This design was run with a modified .lib file in place of the original IHP SG13G2 PDK's. Gate delays, capacitances and power were changed (see the excerpt below), so these are not the results of the original IHP SG13G2. The PDK's .lef, .gds and wire RC files are unchanged.

**config.mk**
```make
export PLATFORM = ihp-sg13g2
export DESIGN_NAME = tlight_ped_req
export DESIGN_NICKNAME = d
export VERILOG_FILES = /design/src/rtl/tlight_ped_req.sv
export SDC_FILE = /design/constraint.sdc
export NUM_CORES = 1
export LEC_CHECK = 0
export ABC_AREA = 1
export ABC_CLOCK_PERIOD_IN_PS = 800
export BUFFER_PORTS_ARGS = -buffer_cell sg13g2_buf_2
export CAP_MARGIN = 20
export CORE_MARGIN = 18
export CORE_UTILIZATION = 45
export DETAILED_ROUTE_END_ITERATION = 6
export LIB_FILES = /design/modified/sg13g2_stdcell_typ_1p20V_25C.lib
export PLACE_DENSITY_LB_ADDON = 0.1
export SLEW_MARGIN = 10
export SYNTH_ARGS = -nofsm -noshare
export SYNTH_HDL_FRONTEND = slang
export SYNTH_SLANG_ARGS = --single-unit
```
**constraint.sdc**
```tcl
create_clock -name Cp -period 0.8 [get_ports Cp]
set_input_delay 0.08 -clock Cp [delete_from_list [all_inputs] [get_ports Cp]]
set_output_delay 0.08 -clock Cp [all_outputs]
set_load 0.05 [all_outputs]
```
**src/rtl/tlight_ped_req.sv**
```systemverilog
// tlight_ped_req: pedestrian button front end with sync, debounce, latched requests
// and per-axis call/urgency flags for the intersection light controller.
`default_nettype none

module tlight_ped_req #(
  parameter int DEB_CYCLES = 4,
  parameter int WAIT_W     = 8,
  parameter int MAX_WAIT   = 200
) (
  input  logic       Cp,
  input  logic       reset,
  input  logic [3:0] btn,
  input  logic [3:0] walk_g,
  output logic [3:0] req,
  output logic       ew_call,
  output logic       ns_call,
  output logic       ew_urgent,
  output logic       ns_urgent
);

  localparam int                CW       = $clog2(DEB_CYCLES);
  localparam logic [CW-1:0]     CNT_LAST = CW'(DEB_CYCLES - 1);
  localparam logic [WAIT_W-1:0] WAIT_MAX = WAIT_W'(MAX_WAIT);

  logic [3:0]        sync1;
  logic [3:0]        sync2;
  logic [3:0]        db;
  logic [3:0]        db_d;
  logic [3:0]        press;
  logic [3:0]        req_next;
  logic              ew_call_next;
  logic              ns_call_next;
  logic [WAIT_W-1:0] ew_cnt;
  logic [WAIT_W-1:0] ns_cnt;

  always_ff @(posedge Cp or posedge reset) begin
    if (reset) begin
      sync1 <= '0;
      sync2 <= '0;
      db_d  <= '0;
    end else begin
      sync1 <= btn;
      sync2 <= sync1;
      db_d  <= db;
    end
  end

  for (genvar i = 0; i < 4; i++) begin : g_deb
    logic [CW-1:0] cnt;

    // Any return of the synchronised level to the accepted level restarts the count.
    always_ff @(posedge Cp or posedge reset) begin
      if (reset) begin
        cnt   <= '0;
        db[i] <= 1'b0;
      end else if (sync2[i] == db[i]) begin
        cnt <= '0;
      end else if (cnt == CNT_LAST) begin
        db[i] <= sync2[i];
        cnt   <= '0;
      end else begin
        cnt <= cnt + CW'(1);
      end
    end
  end

  assign press    = db & ~db_d;
  // Walk-green clear dominates a simultaneous press.
  assign req_next = (req | press) & ~walk_g;

  assign ew_call_next = req_next[0] | req_next[1];
  assign ns_call_next = req_next[2] | req_next[3];

  // Counters clear on the same edge the call drops so urgency falls with the call.
  always_ff @(posedge Cp or posedge reset) begin
    if (reset) begin
      req    <= '0;
      ew_cnt <= '0;
      ns_cnt <= '0;
    end else begin
      req <= req_next;

      if (!ew_call_next)
        ew_cnt <= '0;
      else if (ew_call && ew_cnt != WAIT_MAX)
        ew_cnt <= ew_cnt + WAIT_W'(1);

      if (!ns_call_next)
        ns_cnt <= '0;
      else if (ns_call && ns_cnt != WAIT_MAX)
        ns_cnt <= ns_cnt + WAIT_W'(1);
    end
  end

  assign ew_call   = req[0] | req[1];
  assign ns_call   = req[2] | req[3];
  assign ew_urgent = (ew_cnt == WAIT_MAX);
  assign ns_urgent = (ns_cnt == WAIT_MAX);

endmodule

`default_nettype wire

```
**ihp-sg13g2_excerpts/config.mk**
```make
# Some lines of ihp-sg13g2/config.mk
# The design's config.mk overrides what is set with ?=.
export DONT_USE_CELLS += \
sg13g2_lgcp_1 \
sg13g2_sighold \
sg13g2_slgcp_1 \
sg13g2_dfrbp_2
export IO_PLACER_V ?= Metal2
export IO_PLACER_H ?= Metal3
export MIN_ROUTING_LAYER    ?= Metal2
export MAX_ROUTING_LAYER    ?= Metal5
```
**ihp-sg13g2_excerpts/tech.lef**
```lef
# Some lines of ihp-sg13g2/lef/sg13g2_tech.lef
LAYER Metal1
  TYPE ROUTING ;
  DIRECTION HORIZONTAL ;
  PITCH 0.42 ;
  WIDTH 0.16 ;
END Metal1
LAYER Metal2
  TYPE ROUTING ;
  DIRECTION VERTICAL ;
  PITCH 0.48 ;
  WIDTH 0.20 ;
END Metal2
LAYER Metal3
  TYPE ROUTING ;
  DIRECTION HORIZONTAL ;
  PITCH 0.42 ;
  WIDTH 0.20 ;
END Metal3
LAYER Metal4
  TYPE ROUTING ;
  DIRECTION VERTICAL ;
  PITCH 0.48 ;
  WIDTH 0.20 ;
END Metal4
LAYER Metal5
  TYPE ROUTING ;
  DIRECTION HORIZONTAL ;
  PITCH 0.42 ;
  WIDTH 0.20 ;
END Metal5
# Some lines of ihp-sg13g2/lef/sg13g2_stdcell.lef
SITE CoreSite
  CLASS CORE ;
  SIZE 0.48 BY 3.78 ;
END CoreSite
```
**ihp-sg13g2_excerpts/setRC.tcl**
```tcl
# Some lines of ihp-sg13g2/setRC.tcl
# Resistance in kohm and capacitance in pF, per um of wire. Final timing uses extracted values instead.
set_layer_rc -layer Metal2 -resistance 2.53519E-03 -capacitance 1.69121E-04
set_layer_rc -layer Metal3 -resistance 1.54329E-03 -capacitance 1.82832E-04
set_layer_rc -layer Metal4 -resistance 6.31424E-04 -capacitance 1.66454E-04
set_layer_rc -layer Metal5 -resistance 6.84051E-04 -capacitance 8.57431E-05
set_wire_rc -signal -resistance 2.07259E-03 -capacitance 1.73072E-04
set_wire_rc -clock -resistance 2.48603E-03 -capacitance 1.44812E-04
```
**ihp-sg13g2_excerpts/modified/cells.lib**
```liberty
/* modified .lib: these are not the original PDK's values */
/* Excerpt of the modified library that the flow read. It holds, for a selection of cell families,
   the type with the most instances after synthesis of run 1. It also covers part of the worst setup
   path after layout of run 1. Some of that path's arcs have their delay table, with only the index
   points near the path's slews and loads. Further tables are examples, with their first few index
   points only. Everything else is left out. */
/* /design/modified/sg13g2_stdcell_typ_1p20V_25C.lib (modified) */
library (sg13g2_stdcell_typ_1p20V_25C) {
  delay_model : table_lookup;
  capacitive_load_unit (1,pf);
  leakage_power_unit : "1pW";
  time_unit : "1ns";
  voltage_unit : "1V";
  nom_voltage : 1.2;
  power_lut_template (POWER_7x7ds1) {
    variable_1 : input_transition_time;
    variable_2 : total_output_net_capacitance;
  }
  lu_table_template (TIMING_DELAY_7x7ds1) {
    variable_1 : input_net_transition;
    variable_2 : total_output_net_capacitance;
  }
  power_lut_template (passive_POWER_7x1ds1) {
    variable_1 : input_transition_time;
  }
  cell (sg13g2_a21oi_1) {
    area : 9.072;
    cell_leakage_power : 95.0159;
    pin (Y) {
      direction : "output";
      function : "!((A1*A2)+B1)";
      timing () {
        related_pin : "A1";
        timing_sense : negative_unate;
        timing_type : combinational;
        cell_rise (TIMING_DELAY_7x7ds1) {
          index_1 ("0.0186, 0.0966, 0.174");
          index_2 ("0.001, 0.0234, 0.039");
          values ( \
            "0.0258006, 0.0982867, 0.147805", \
            "0.0399563, 0.116139, 0.16589", \
            "0.0477051, 0.131149, 0.181533" \
          );
        }
      }
    }
    pin (A1) {
      direction : "input";
      capacitance : 0.00232072;
    }
    pin (A2) {
      direction : "input";
      capacitance : 0.00234811;
    }
    pin (B1) {
      direction : "input";
      capacitance : 0.00221628;
    }
  }
  cell (sg13g2_and3_1) {
    area : 12.7008;
    cell_leakage_power : 70.3978;
    pin (X) {
      direction : "output";
      function : "(A*B*C)";
      timing () {
        related_pin : "A";
        timing_sense : positive_unate;
        timing_type : combinational;
        cell_rise (TIMING_DELAY_7x7ds1) {
          index_1 ("0.0186, 0.0966, 0.174");
          index_2 ("0.001, 0.0234, 0.039");
          values ( \
            "0.0476472, 0.0877192, 0.11102", \
            "0.064501, 0.104844, 0.128297", \
            "0.07677, 0.117926, 0.141391" \
          );
        }
      }
    }
    pin (A) {
      direction : "input";
      capacitance : 0.00245965;
    }
    pin (B) {
      direction : "input";
      capacitance : 0.00243898;
    }
    pin (C) {
      direction : "input";
      capacitance : 0.00244681;
    }
  }
  cell (sg13g2_buf_2) {
    area : 9.072;
    pin (X) {
      direction : "output";
      function : "A";
      timing () {
        related_pin : "A";
        timing_sense : positive_unate;
        timing_type : combinational;
        cell_rise (TIMING_DELAY_7x7ds1) {
          index_1 ("0.0186, 0.0966");
          index_2 ("0.0468, 0.078");
          values ( \
            "0.0908654, 0.122376", \
            "0.118601, 0.150077" \
          );
        }
      }
    }
    pin (A) {
      direction : "input";
      capacitance : 0.00206922;
    }
  }
  cell (sg13g2_dfrbpq_1) {
    area : 48.9888;
    cell_leakage_power : 474.78;
    pin (Q) {
      direction : "output";
      function : "IQ";
      timing () {
        related_pin : "CLK";
        timing_sense : non_unate;
        timing_type : rising_edge;
        cell_rise (TIMING_DELAY_7x7ds1) {
          index_1 ("0.0186, 0.0966");
          index_2 ("0.001, 0.0234");
          values ( \
            "0.137555, 0.194969", \
            "0.170617, 0.228538" \
          );
        }
      }
    }
    pin (CLK) {
      direction : "input";
      capacitance : 0.00229883;
      internal_power () {
        rise_power (passive_POWER_7x1ds1) {
          index_1 ("0.0186, 0.0966, 0.174");
          values ( \
            "0.0106049, 0.0102341, 0.0102594" \
          );
        }
      }
    }
    pin (D) {
      direction : "input";
      capacitance : 0.00117828;
    }
    pin (RESET_B) {
      direction : "input";
      capacitance : 0.00422193;
    }
    ff (IQ,IQN) {
      clear : "RESET_B'";
      clocked_on : "CLK";
      next_state : "D";
    }
  }
  cell (sg13g2_inv_1) {
    area : 5.4432;
    cell_leakage_power : 42.8422;
    pin (Y) {
      direction : "output";
      function : "!(A)";
      timing () {
        related_pin : "A";
        timing_sense : negative_unate;
        timing_type : combinational;
        cell_rise (TIMING_DELAY_7x7ds1) {
          index_1 ("0.0186, 0.0966");
          index_2 ("0.001, 0.0234");
          values ( \
            "0.0111049, 0.0458443", \
            "0.02151, 0.0687847" \
          );
        }
      }
      internal_power () {
        related_pin : "A";
        rise_power (POWER_7x7ds1) {
          index_1 ("0.0186, 0.0966");
          index_2 ("0.001, 0.0234");
          values ( \
            "0.0027027, 0.0034755", \
            "0.0027019, 0.00304531" \
          );
        }
      }
    }
    pin (A) {
      direction : "input";
      capacitance : 0.00217926;
    }
  }
  cell (sg13g2_mux2_1) {
    area : 18.144;
    cell_leakage_power : 224.168;
    pin (X) {
      direction : "output";
      function : "(!S*A0)+(S*A1)";
      timing () {
        related_pin : "A0";
        timing_sense : positive_unate;
        timing_type : combinational;
        cell_rise (TIMING_DELAY_7x7ds1) {
          index_1 ("0.0186, 0.0966");
          index_2 ("0.001, 0.0234");
          values ( \
            "0.0419918, 0.0795274", \
            "0.0608677, 0.0985802" \
          );
        }
      }
    }
    pin (A0) {
      direction : "input";
      capacitance : 0.00264152;
    }
    pin (A1) {
      direction : "input";
      capacitance : 0.00274038;
    }
    pin (S) {
      direction : "input";
      capacitance : 0.00479779;
    }
  }
  cell (sg13g2_nand2_1) {
    area : 7.2576;
    cell_leakage_power : 50.3723;
    pin (Y) {
      direction : "output";
      function : "!(A*B)";
      timing () {
        related_pin : "A";
        timing_sense : negative_unate;
        timing_type : combinational;
        cell_fall (TIMING_DELAY_7x7ds1) {
          index_1 ("0.0186, 0.0966");
          index_2 ("0.001, 0.0234");
          values ( \
            "0.0153761, 0.0633124", \
            "0.0269949, 0.0844555" \
          );
        }
      }
      timing () {
        related_pin : "B";
        timing_sense : negative_unate;
        timing_type : combinational;
        cell_fall (TIMING_DELAY_7x7ds1) {
          index_1 ("0.0186, 0.0966");
          index_2 ("0.001, 0.0234, 0.039");
          values ( \
            "0.0178811, 0.0653693, 0.0978481", \
            "0.0304441, 0.0841806, 0.117059" \
          );
        }
      }
    }
    pin (A) {
      direction : "input";
      capacitance : 0.00279935;
    }
    pin (B) {
      direction : "input";
      capacitance : 0.00288878;
    }
  }
  cell (sg13g2_nor2_1) {
    area : 7.2576;
    cell_leakage_power : 79.6066;
    pin (Y) {
      direction : "output";
      function : "!(A+B)";
      internal_power () {
        related_pin : "B";
        rise_power (POWER_7x7ds1) {
          index_1 ("0.0186, 0.0966, 0.174");
          index_2 ("0.001, 0.0234");
          values ( \
            "0.0031776, 0.00377194", \
            "0.00305894, 0.00341162", \
            "0.00327814, 0.00338016" \
          );
        }
      }
    }
    pin (A) {
      direction : "input";
      capacitance : 0.00264539;
    }
    pin (B) {
      direction : "input";
      capacitance : 0.00253958;
    }
  }
  cell (sg13g2_nor2_2) {
    area : 10.8864;
    pin (Y) {
      direction : "output";
      function : "!(A+B)";
      timing () {
        related_pin : "B";
        timing_sense : negative_unate;
        timing_type : combinational;
        cell_rise (TIMING_DELAY_7x7ds1) {
          index_1 ("0.0186, 0.0966");
          index_2 ("0.001, 0.0234, 0.039");
          values ( \
            "0.0155304, 0.0496586, 0.0724875", \
            "0.0257925, 0.066621, 0.0899625" \
          );
        }
      }
    }
    pin (A) {
      direction : "input";
      capacitance : 0.00504889;
    }
    pin (B) {
      direction : "input";
      capacitance : 0.00487576;
    }
  }
  cell (sg13g2_xnor2_1) {
    area : 14.5152;
    cell_leakage_power : 153.866;
    pin (Y) {
      direction : "output";
      function : "!(A^B)";
      timing () {
        related_pin : "A";
        timing_sense : non_unate;
        timing_type : combinational;
        cell_rise (TIMING_DELAY_7x7ds1) {
          index_1 ("0.0186, 0.0966, 0.174");
          index_2 ("0.001, 0.0234");
          values ( \
            "0.028286, 0.0969358", \
            "0.0426077, 0.113663", \
            "0.0515045, 0.128111" \
          );
        }
      }
    }
    pin (A) {
      direction : "input";
      capacitance : 0.00528448;
    }
    pin (B) {
      direction : "input";
      capacitance : 0.00478301;
    }
  }
}
```
# results with the modified .lib
Word level (Yosys, flattened, before mapping). Index checks and enable logic that the tools add are counted.

Reductions and logical operators: 6. Add/subtract/negate cells: 6. Muxes and demuxes: 12. Equality and inequality tests: 14. Bitwise gates (word level): 13.

Operators by type and width (count): 2-to-1 mux 8 bit (4); adder 8 x 1 -> 8 bit (second input constant) (2); equality test 8 bit (second input constant) (2); 2-to-1 mux 2 bit (8); inequality test 8 bit (second input constant) (2); adder 2 x 1 -> 2 bit (second input constant) (4); bitwise AND 4 bit (2); equality test 2 bit (second input constant) (4); NOT 4 bit (2); AND reduction 2 bit (4); equality test 1 bit (4); inequality test 2 x 1 -> 1 bit (second input constant) (2); NOT 1 bit (4); OR 1 bit (4); OR 4 bit (1); logical AND 1 bit (2).

Output and inout bits: 8. Register bits: 44. Bits of input ports: 10.

Logic depth before layout (Yosys ltp). Gate-level depths: netlist of run 1.

Word-level depth: 6. Gate-level depth with buffers: 9.

Worst setup path before layout of run 1. Ideal clock, no wire load.

Path kind: register -> register. From: register req[1]. To: register ew_cnt[7]. Buffers on the path: 0. Setup slack: 152 ps. Data arrival time: 548 ps. Library setup time: 100 ps. Stages on the path, launching flop included: 7. Cells stage by stage: dfrbpq_1 nor2_2 inv_1 nand3_1 nor3_1 nor2_1 nor2_1.

Elaborated cells between the ends (all ways): 7. Those cells by class: 1 x eq/ne; 1 x mux; 4 x bitwise; 1 x reduce/logical.

RTL lines: start, declared (line 14) `output logic [3:0] req,`; start signal, assigned (line 81) `req <= req_next;`; OR 1 bit (line 95) `assign ew_call = req[0] | req[1];`; named net ew_call (line 15) `output logic ew_call,`; logical AND 1 bit (line 85) `else if (ew_call && ew_cnt != WAIT_MAX)`; inequality test 2 x 1 -> 1 bit (no source line); end signal, assigned (line 86) `ew_cnt <= ew_cnt + WAIT_W'(1);`; end, declared (line 33) `logic [WAIT_W-1:0] ew_cnt;`.

The timed path passes the listed nets, and every way through them passes these cells. A chain may end at the register's enable or synchronous reset.

Final worst setup path of run 1.
From: register ew_cnt[6]. To: output port ew_urgent.

Longest elaborated chain between the ends: 1.

Ends and longest elaborated chain: equality test 8 bit (line 97) `assign ew_urgent = (ew_cnt == WAIT_MAX);`; end, declared (line 17) `output logic ew_urgent,`.

Every way passes these cells.

The excerpt's cells in the synthesized netlist of run 1.
Cells by type: dfrbpq_1 (count 44, total area 2155.5 sq um); nor2_1 (count 35, total area 254.0 sq um); inv_1 (count 28, total area 152.4 sq um); nand2_1 (count 16, total area 116.1 sq um); nor2_2 (count 8, total area 87.1 sq um); xnor2_1 (count 5, total area 72.6 sq um); mux2_1 (count 4, total area 72.6 sq um); a21oi_1 (count 4, total area 36.3 sq um); and3_1 (count 1, total area 12.7 sq um); types not in the excerpt (10) (count 44, total area 450.0 sq um); total (count 189, total area 3409.3 sq um).

Cell delays on the worst setup path of the routed design of run 1. With extracted wires. A load is pins plus wire; the timer also models wire resistance, so a delay can differ from the table's value at that load.

Path kind: register -> output. Clock arrival at the launching flip-flop: 0.1525 ns.

Arcs: dfrbpq_1 (timing arc CLK to Q, edges rise to rise, wire delay to the input 0.0000 ns, slew at the input 0.0335 ns, fanout 4, load capacitance 0.0196 pF, arc delay 0.1914 ns, arrival at the output 0.3438 ns); nand2_1 (timing arc B to Y, edges rise to fall, wire delay to the input 0.0002 ns, slew at the input 0.0765 ns, fanout 2, load capacitance 0.0076 pF, arc delay 0.0425 ns, arrival at the output 0.3865 ns); inv_1 (timing arc A to Y, edges fall to rise, wire delay to the input 0.0001 ns, slew at the input 0.0297 ns, fanout 2, load capacitance 0.0078 pF, arc delay 0.0237 ns, arrival at the output 0.4103 ns); nand2_1 (timing arc A to Y, edges rise to fall, wire delay to the input 0.0000 ns, slew at the input 0.0217 ns, fanout 1, load capacitance 0.0052 pF, arc delay 0.0248 ns, arrival at the output 0.4351 ns); nor2_2 (timing arc B to Y, edges fall to rise, wire delay to the input 0.0000 ns, slew at the input 0.0213 ns, fanout 3, load capacitance 0.0146 pF, arc delay 0.0368 ns, arrival at the output 0.4719 ns); buf_2 (timing arc A to X, edges rise to rise, wire delay to the input 0.0001 ns, slew at the input 0.0377 ns, fanout 1, load capacitance 0.0535 pF, arc delay 0.1038 ns, arrival at the output 0.5758 ns).

Data arrival time: 0.5767 ns. Data required time: 0.7200 ns. Setup slack: 0.1433 ns.

# results with the modified .lib
==> key figures, run 1 <==
Outcome
  – Outcome: finished clean

Power
  – Leakage power: 0.146 uW
  – VDD IR max: 13.5 mV
  – PwrDens: 1520 mW/mm^2

STA
  – Max Clock Freq: 1520 MHz
  – Crit share post-route: 0.821
  – Final slew viol count: 0
  – Worst Tran Pin Value: 0.146 ns
  – RSZ-0062 raised after global routing: false
  – Rel. slew slack: 0.942
  – Setup TNS: 0 ns
  – Final setup viols: 0
  – Minimum clock period: 0.657 ns
  – Clk_skew: 0.00550 ns
  – Final Hold Fails: 0
  – Pins over their fanout limit: 0
  – Hold Worst Slack: 0.0199 ns

Worst setup path
  – CP Capture Type: primary output
  – Crit path top cell by count: nand2_1
  – Startpoint types: flop
  – Worst-path cell chain: nand2_1 -> inv_1 -> nand2_1 -> nor2_2 -> buf_2
  – Critical R2R Launch: ns_cnt[0]
  – R2R Path End: ns_cnt[7]
  – Setup Crit Path Kind: reg2out
  – Critical Path Fanout Max: 4
  – Worst reg2reg setup slack: 0.27 ns
  – Worst EP required: 0.72 ns
  – Worst Path Arrival: 0.58 ns
  – CP max stage delay: 0.19 ns
  – Slowest cell on crit path: dfrbpq_1
  – FF-to-FF path depth: 7

Clock network
  – Clock latency on the worst-skew pair: 0.15 ns
  – CTS H-tree depth: 3
  – CTS Hold Bufs: 4
  – CTS clk-pin slew, worst paths: 0.03 ns
  – Clock Root Buffer: buf_4
  – Post-CTS setup buffers: 0
  – Num Clock Sinks: 44
  – Total CTS buffers: 9
  – Post_cts resized: 0
  – CTS max path bufs: 2
  – TritonCTS clock tree: built

Synthesis
  – Synth Net Count: 199
  – Syn avg cell area: 18.0 um^2
  – Mapped Area: 0.00341 mm^2
  – Yosys cell types: 19
  – Seq/Total Area, Yosys: 0.632
  – Syn. warnings: 1
  – Flops & latches, synth: 44
  – Mapped Cells: 189

Global routing
  – Vias in the first global route: 1,334
  – First-pass GRT wire length: 7820 um
  – Initial antenna violation count: 0
  – Largest net degree at the start of global routing: 9
  – Gr usage total: 0.0461
  – Aggregate global routing overflow: 0

Routing
  – WL final: 4640 um
  – DR vias: 1,267
  – DRC Markers: 0
  – Via density: 5.48
  – Drt initial violations: 38
  – Detail Route Antenna Nets: 0
  – First-pass detailed-route iteration total: 4
  – WL per Instance: 20.1 um

Layout
  – Nets@finish: 239
  – Share of layout cells above drive strength 1: 0.203
  – P&R area growth vs syn: 12.9%
  – Cell area after layout: 0.00385 mm^2
  – # diodes: 0

Floorplan
  – Initial core utilization: 0.474
  – Num rows: 22
  – Well Taps: 0
  – Die Wd: 123 um
  – Die Height: 123 um
  – I/O pin cnt: 18
  – Core ar.: 0.00719 mm^2
  – Die Area: 0.0151 mm^2

Placed design
  – GP Congestion: 0.463
  – HPWL Detailed: 3440 um
  – Post-DP Area: 0.00361 mm^2
  – PortBufs: 17

Worst hold path
  – Worst Hold Depth: 2
  – Hold Path End: req[1]
  – Hold_sp: walk_g[1]
  – Hold Crit Class: in2reg

Flow run
  – Max-Cap Viols: 0
placed cells by master, fill, tap and decap left out:
cell	netlist	layout
dfrbpq_1	44	44
nor2_1	35	35
inv_1	28	32
nor3_1	18	18
buf_2	0	17
nand2_1	16	16
buf_4	0	9
nor2_2	8	8
nand2b_1	7	7
buf_1	0	7
nor3_2	5	5
nand3_1	5	5
xnor2_1	5	5
dlygate4sd3_1	0	5
a21oi_1	4	4
mux2_1	4	4
nand2_2	3	3
inv_2	2	2
inv_4	1	1
nand4_1	1	1
and3_1	1	1
nor2b_2	1	1
a21oi_2	1	1
sequential cells by signal, summed over array words and instances, names as in the netlist:
name       cells
db             4
db_d           4
ew_cnt         8
g_deb.cnt      8
ns_cnt         8
req            4
sync1          4
sync2          4
cells in the mapped netlist, drive strengths merged:
cell type | count | area [um^2]
nand2b | 7 | 63.5
mux2 | 4 | 72.6
nand4 | 1 | 10.9
nor3 | 23 | 245
nor2 | 43 | 341
dfrbpq | 44 | 2160
inv | 31 | 178
xnor2 | 5 | 72.6
and3 | 1 | 12.7
nand3 | 5 | 45.4
a21oi | 5 | 50.8
nor2b | 1 | 12.7
nand2 | 19 | 149
stage by stage:
stage	setup WS (ns)	cells	power, uW	util
final	0.143	231	5830	0.536
after CTS	0.130	230	5890	0.533
after global routing	0.0830	231	6130	0.536
after floorplan	0.152	189	4530	-
after global placement	0.279	213	4800	0.503
after detailed placement	0.250	213	4860	0.503
critical path: cells and delay by family (launching register included):
| kind | cells | cell delay, ns |
|---|---|---|
| buf+inv | 2 | 0.12 |
| flops | 1 | 0.19 |
| simple gates | 3 | 0.10 |
worst max-delay path by stage:
stage / startpoint / endpoint / slack, ns / cells after the start
global placement: reset / ns_cnt[2] / 0.28 / 4
finish: ew_cnt[6] / ew_urgent / 0.14 / 5
global route: ew_cnt[6] / ew_urgent / 0.08 / 5
CTS: ew_cnt[6] / ew_urgent / 0.13 / 5
floorplan: req[1] / ew_cnt[7] / 0.15 / 6
detailed placement: reset / ns_cnt[2] / 0.25 / 4
report_power, final:
group          internal (uW)  switching [uW]
sequential              3500             189
clock                    561             437
combinational            526             621
per-layer routing:
metal	up-vias	global-route usage	wire [um]
Metal1	711	-	-
Metal2	545	0.123	2720
Metal3	11	0.0686	1880
Metal4	0	0	39
Metal5	-	0	0
logic make-up (layout without fill, tap and decap cells):
| family | after synthesis | in the layout | share of synthesized area |
|---|---|---|---|
| flip-flops | 44 | 44 | 0.632 |
| AND/OR/NAND/NOR | 100 | 100 | 0.258 |
| buffers and inverters | 31 | 73 | 0.0522 |
| XOR/XNOR | 5 | 5 | 0.0213 |
| AO/OA/AOI/OAI | 5 | 5 | 0.0149 |
| multiplexers | 4 | 4 | 0.0213 |
cell type report:
type,count,area (um^2)
clock buffers,9,131
clock inverters,4,21.8
fillers,406,3340
inverters,31,178
multi-input cells,114,1080
flip-flops and latches,44,2160
repair buffers,29,287
Note: power is estimated with default switching activity, not from simulation.
==> run 2, diff against run 1 <==
--- a/config.mk
+++ b/config.mk
@@ -5,7 +5,7 @@
 export SDC_FILE = /design/constraint.sdc
 export NUM_CORES = 1
 export LEC_CHECK = 0
-export ABC_AREA = 1
+export ABC_AREA = 0
 export ABC_CLOCK_PERIOD_IN_PS = 800
 export BUFFER_PORTS_ARGS = -buffer_cell sg13g2_buf_2
 export CAP_MARGIN = 20
# results with the modified .lib
==> run 2 against run 1 <==
Net effect: clock-buffer cell count is the same; worst setup slack lost 0.069 ns; die area is 3.4% lower; critical path type unchanged; register-to-register slack worse by 0.07 ns; via count down 9.4%; sequential power up 2%; cell count down 13%; first-iteration DRC count increased by 2.6%; synthesized area shrank 4.8%.
==> key figures, run 2 <==
Floorplan
  – Die Wd: 121 um (-1.7%)
  – Core ar.: 0.00703 mm^2 (-2.2%)
  – I/O pin cnt: 18 (unchanged)
  – Well Taps: 0 (unchanged)
  – Num rows: 22 (unchanged)
  – Die Height: 121 um (-1.7%)
  – Initial core utilization: 0.462 (-0.0125)
  – Die Area: 0.0146 mm^2 (-3.4%)

Worst setup path
  – Worst Path Arrival: 0.65 ns (+0.07 ns)
  – Critical R2R Launch: ns_cnt[0]
  – Worst reg2reg setup slack: 0.20 ns (-0.07 ns)
  – Critical Path Fanout Max: 6 (+2)
  – CP Capture Type: primary output
  – Startpoint types: flop
  – Setup Crit Path Kind: reg2out
  – R2R Path End: ns_cnt[5]
  – FF-to-FF path depth: 4 (-3)
  – Worst EP required: 0.72 ns (about the same)

Clock network
  – Clock latency on the worst-skew pair: 0.15 ns (about the same)
  – CTS clk-pin slew, worst paths: 0.03 ns (about the same)
  – Num Clock Sinks: 44 (unchanged)
  – CTS Hold Bufs: 4 (unchanged)
  – Post-CTS setup buffers: 0 (unchanged)
  – CTS H-tree depth: 3 (unchanged)
  – CTS max path bufs: 2 (unchanged)
  – Clock Root Buffer: buf_4
  – TritonCTS clock tree: built
  – Total CTS buffers: 9 (unchanged)
  – Post_cts resized: 0 (unchanged)

Synthesis
  – Top cells by count, synth: dfrbpq_1, nor2_1, xnor2_1
  – Yosys top cell by area: dfrbpq_1
  – Synth Net Count: 166 (-17%)
  – Flops & latches, synth: 44 (unchanged)
  – Syn. warnings: 1 (unchanged)
  – Top_reg_cell synth: dfrbpq_1
  – Syn avg cell area: 20.8 um^2 (+15%)
  – Yosys cell types: 22 (+3)
  – Most common cell in the netlist: dfrbpq_1
  – Synth top area share: 0.664 (+0.0318)
  – Mapped Area: 0.00325 mm^2 (-4.8%)
  – Seq/Total Area, Yosys: 0.664 (+0.0318)
  – Largest cells by area after synthesis: dfrbpq_1, xnor2_1, nor2_1
  – Mapped Cells: 156 (-17%)

Global routing
  – Initial antenna violation count: 0 (unchanged)
  – Aggregate global routing overflow: 0 (unchanged)
  – Largest net degree at the start of global routing: 9 (unchanged)
  – Gr usage total: 0.0438 (-0.00228)
  – First-pass GRT wire length: 6800 um (-13%)
  – Vias in the first global route: 1,173 (-12%)

Power
  – PwrDens: 1550 mW/mm^2 (+2.5%)
  – Clk pwr share: 0.166 (-0.005)
  – Sw power: 1190 uW (-4.4%)
  – Leakage power: 0.145 uW (-0.68%)
  – VDD IR max: 7.90 mV (-42%)
  – Switching Share: 0.206 (-0.00797)
  – Gate power share: 0.185 (-0.012)
  – Reg power frac: 0.649 (+0.017)
  – Internal Power: 4600 uW (+0.27%)

Outcome
  – Outcome: finished clean

Layout
  – Most frequent cells in the layout: dfrbpq_1, nor2_1, inv_1, xnor2_1, buf_2
  – Share of layout cells above drive strength 1: 0.140 (-0.0635)
  – Nets@finish: 208 (-13%)
  – Biggest regs: ew_cnt x8, g_deb.cnt x8, ns_cnt x8
  – P&R area growth vs syn: 14.8%
  – Area of the multi-input gates: 0.00100 mm^2 (-6.9%)
  – Seq. cell area: 0.00216 mm^2 (unchanged)
  – Commonest non-fill, non-tap cell in the layout: dfrbpq_1
  – # fillers: 389 (-4.2%)
  – # diodes: 0 (unchanged)

STA
  – Crit share post-route: 0.908 (+0.0868)
  – Rel. slew slack: 0.918 (-0.0239)
  – RSZ-0062 raised after global routing: false
  – Minimum clock period: 0.726 ns (+0.0694 ns)
  – Clk_skew: 0.00222 ns (-0.00328 ns)
  – Hold Worst Slack: 0.128 ns (+0.108 ns)
  – Final slew viol count: 0 (unchanged)
  – Setup TNS: 0 ns (unchanged)
  – Worst Tran Pin Value: 0.206 ns (+0.0598 ns)
  – Pins over their fanout limit: 0 (unchanged)
  – Final Hold Fails: 0 (unchanged)
  – Max Clock Freq: 1380 MHz (-9.6%)
  – Final setup viols: 0 (unchanged)

Flow run
  – Max-Cap Viols: 0 (unchanged)

Placed design
  – GP Congestion: 0.467 (+0.80%)
  – PortBufs: 17 (unchanged)
  – HPWL Detailed: 2990 um (-13%)

Worst hold path
  – Hold Crit Class: in2async

Routing
  – Detail Route Antenna Nets: 0 (unchanged)
  – WL final: 4110 um (-11%)
  – WL per Instance: 20.6 um (+2.4%)
  – Drt initial violations: 39 (+2.6%)
  – DR vias: 1,148 (-9.4%)
  – First-pass detailed-route iteration total: 4 (unchanged)
  – DRC Markers: 0 (unchanged)
  – Via density: 5.74 (+4.7%)
run 2: changes by cell type after synthesis, moves of 5 or more:
cell and change:
nor3_2 -5, inv_1 -13, nor2_2 -8, nor2_1 -8, nor3_1 -15, xnor2_1 +14
nand4_1 +5, nand2_1 -11, o21ai_1 +5
run 2: worst max-delay path, stage by stage, from the launching register on:
cell      delay, ns
dfrbpq_1       0.19
or4_1          0.18
nor2_1         0.03
buf_2          0.10
run 2: layer usage:
metal   part of all wire  up-vias  GRT usage  wire length, um
Metal1                 -      631          -                -
Metal2              0.59      511      0.115             2410
Metal3              0.41        6     0.0659             1690
Metal4            0.0027        0          0               11
Metal5                 0        -          0                0
run 2: layout make-up:
class	instances	share of cell area
Inverter	15	0.0219
Timing Repair Buffer	32	0.0901
Sequential cell	44	0.578
Clock inverter	4	0.00584
Clock buffer	9	0.0351
Multi-Input combinational cell	96	0.269
run 2: cells by family after synthesis:
logic type | Yosys count | share of synthesized area
AND/OR/NAND/NOR | 59 | 0.157
buffers and inverters | 16 | 0.0274
flip-flops | 44 | 0.664
multiplexers | 4 | 0.0224
XOR/XNOR | 21 | 0.0939
AO/OA/AOI/OAI | 12 | 0.0352
run 2: worst max-delay path by stage:
stage | from | to | depth (start not counted)
2_1_floorplan | req[1] | ew_cnt[3] | 5
3_3_place_gp | ew_cnt[1] | ew_urgent | 3
3_5_place_dp | ns_cnt[0] | ns_cnt[5] | 4
4_1_cts | ew_cnt[1] | ew_urgent | 3
5_1_grt | ew_cnt[1] | ew_urgent | 3
6_report | ew_cnt[1] | ew_urgent | 3
run 2: power by group through the flow:
| stage | registers, uW | clock network (uW) | logic (uW) |
|---|---|---|---|
| 2_1_floorplan | 3830 | 0 | 699 |
| 3_3_place_gp | 3750 | 0 | 1030 |
| 3_5_place_dp | 3790 | 0 | 1040 |
| 4_1_cts | 3760 | 1000 | 1070 |
| 5_1_grt | 3800 | 1100 | 1170 |
| 6_report | 3760 | 963 | 1070 |
run 2: through the flow:
stage	total power [uW]	cells	utilization	setup WS, ns	area, um^2
finish	5790	200	0.530	0.0738	3730
detailed placement	4830	179	0.490	0.224	3440
CTS	5830	196	0.521	0.0644	3660
global route	6070	200	0.530	0.0293	3730
floorplan	4530	156	-	0.0216	3250
global placement	4780	179	0.490	0.241	3440
==> run 3, diff against run 2 <==
--- a/config.mk
+++ b/config.mk
@@ -13,6 +13,7 @@
 export CORE_UTILIZATION = 45
 export DETAILED_ROUTE_END_ITERATION = 6
 export LIB_FILES = /design/modified/sg13g2_stdcell_typ_1p20V_25C.lib
+export MAX_ROUTING_LAYER = Metal4
 export PLACE_DENSITY_LB_ADDON = 0.1
 export SLEW_MARGIN = 10
 export SYNTH_ARGS = -nofsm -noshare
# results with the modified .lib
==> run 3 against run 2 <==
Net effect: cell area stayed put; sequential power hardly changed; clock-buffer cell count stayed put; worst setup slack better by 0.00075 ns; critical path type unchanged; global-route usage is 1.7 points higher; core utilization stayed put; non-clock buffer count stayed put; critical path depth stayed put; via count is 1.1% lower; sequential share of layout area stayed put; die area stayed put; combinational power hardly changed; largest cell class unchanged.
==> key figures, run 3 (synthesis results as in run 2) <==
Outcome
  – Outcome: finished clean

Layout
  – Most frequent cells in the layout: dfrbpq_1, nor2_1, inv_1, xnor2_1, buf_2
  – # diodes: 0 (unchanged)
  – # fillers: 387 (-0.51%)
  – P&R area growth vs syn: 14.8% (unchanged)
  – Seq. cell area: 0.00216 mm^2 (unchanged)
  – Biggest regs: ew_cnt x8, g_deb.cnt x8, ns_cnt x8
  – Commonest non-fill, non-tap cell in the layout: dfrbpq_1
  – Share of layout cells above drive strength 1: 0.140 (unchanged)
  – Nets@finish: 208 (unchanged)
  – Area of the multi-input gates: 0.00100 mm^2 (unchanged)

Worst setup path
  – Setup Crit Path Kind: reg2out
  – Startpoint types: flop
  – Critical Path Fanout Max: 6 (unchanged)
  – WP buf/inv: 1 (unchanged)
  – Delay-heaviest family, CP: simple AND/OR/NAND/NOR gates
  – CP Capture Type: primary output
  – Worst-path cell chain: or4_1 -> nor2_1 -> buf_2
  – CP max stage delay: 0.19 ns (about the same)
  – Worst EP required: 0.72 ns (about the same)
  – Slowest cell on crit path: dfrbpq_1
  – Worst Path Arrival: 0.65 ns (about the same)
  – Worst reg2reg setup slack: 0.21 ns (about the same)

Global routing
  – Initial antenna violation count: 0 (unchanged)
  – Largest net degree at the start of global routing: 9 (unchanged)
  – First-pass GRT wire length: 6800 um (+0.12%)
  – Vias in the first global route: 1,192 (+1.6%)
  – Aggregate global routing overflow: 0 (unchanged)
  – Gr usage total: 0.0610 (+0.0172)

Clock network
  – Total CTS buffers: 9 (unchanged)
  – TritonCTS clock tree: built
  – CTS max path bufs: 2 (unchanged)
  – Clock Root Buffer: buf_4
  – Num Clock Sinks: 44 (unchanged)
  – Post-CTS setup buffers: 0 (unchanged)
  – CTS clk-pin slew, worst paths: 0.03 ns (about the same)
  – CTS H-tree depth: 3 (unchanged)
  – Clock latency on the worst-skew pair: 0.15 ns (about the same)

STA
  – Minimum clock period: 0.725 ns (-0.000749 ns)
  – Max Clock Freq: 1380 MHz (+0.10%)
  – Hold Worst Slack: 0.127 ns (-0.000817 ns)
  – Setup TNS: 0 ns (unchanged)
  – Final Hold Fails: 0 (unchanged)
  – Final setup viols: 0 (unchanged)
  – Rel. slew slack: 0.918 (about the same)
  – Worst Tran Pin Value: 0.205 ns (-0.000978 ns)
  – Final slew viol count: 0 (unchanged)
  – RSZ-0062 raised after global routing: false
  – Crit share post-route: 0.907 (-0.000936)
  – Clk_skew: 0.00267 ns (+0.000446 ns)
  – Pins over their fanout limit: 0 (unchanged)

Routing
  – WL final: 4120 um (+0.19%)
  – Detail Route Antenna Nets: 0 (unchanged)
  – First-pass detailed-route iteration total: 4 (unchanged)
  – Via density: 5.68 (-1.1%)
  – Drt initial violations: 34 (-13%)
  – DRC Markers: 0 (unchanged)
  – WL per Instance: 20.6 um (+0.19%)
  – DR vias: 1,135 (-1.1%)

Placed design
  – GP Congestion: 0.575 (+23%)
  – HPWL Detailed: 2990 um (unchanged)
  – PortBufs: 17 (unchanged)

Floorplan
  – Well Taps: 0 (unchanged)
  – Die Area: 0.0146 mm^2 (unchanged)
  – Die Height: 121 um (unchanged)
  – I/O pin cnt: 18 (unchanged)
  – Initial core utilization: 0.462 (unchanged)
  – Core ar.: 0.00703 mm^2 (unchanged)
  – Die Wd: 121 um (unchanged)
  – Num rows: 22 (unchanged)

Power
  – Leakage power: 0.145 uW (+0.17%)
  – PwrDens: 1560 mW/mm^2 (about the same)
  – VDD IR max: 7.91 mV (about the same)
  – Total power: 5800 uW (about the same)

Worst hold path
  – Hold Crit Class: in2async

Flow run
  – Max-Cap Viols: 0 (unchanged)
run 3: area by class of cell:
class,instances,area share
repair buffers,32,0.0901
clock inverters,4,0.00584
flip-flops and latches,44,0.578
multi-input cells,96,0.269
clock buffers,9,0.0351
inverters,15,0.0219
run 3: through the flow:
step,setup slack (ns),cells,area [um^2],utilization
floorplan,0.0216,156,3250,-
global placement,0.241,179,3440,0.490
detailed placement,0.224,179,3440,0.490
CTS,0.0644,196,3660,0.521
global route,0.0291,200,3730,0.530
finish,0.0746,200,3730,0.530
run 3: report_power, final:
part,internal (uW),total (uW),switching (uW)
Sequential,3530,3750,228
Combinational,513,1070,560
Clock,560,968,408
Total,4600,5800,1200
run 3: worst reg2reg max path: stages (launching register included):
cell,delay [ns]
dfrbpq_1,0.19
o21ai_1,0.12
nor4_1,0.10
xnor2_1,0.06
nor2_1,0.02
run 3: worst paths after layout:
kind	startpoint	end	depth (start not counted)
min in group Cp	sync1[0]	sync2[0]	0
worst min register to register	sync1[0]	sync2[0]	0
max in group asynchronous	reset	ns_cnt[4]	4
worst max register to register	ns_cnt[0]	ns_cnt[5]	4
worst max-delay path	ew_cnt[1]	ew_urgent	3
worst min-delay path	reset	sync1[0]	2
run 3: routing by layer:
layer   global-route usage  part of all wire  wire length (um)
Metal5                   -                 0                 0
Metal4                   0            0.0056                23
Metal3              0.0659              0.41              1680
Metal2               0.116              0.59              2420
run 3: repair_timing:
item,4_1_cts,5_1_grt
setup endpoints to repair,0,0
hold buffers,4,4
gates resized for setup,0,0
hold endpoints to repair,4,4
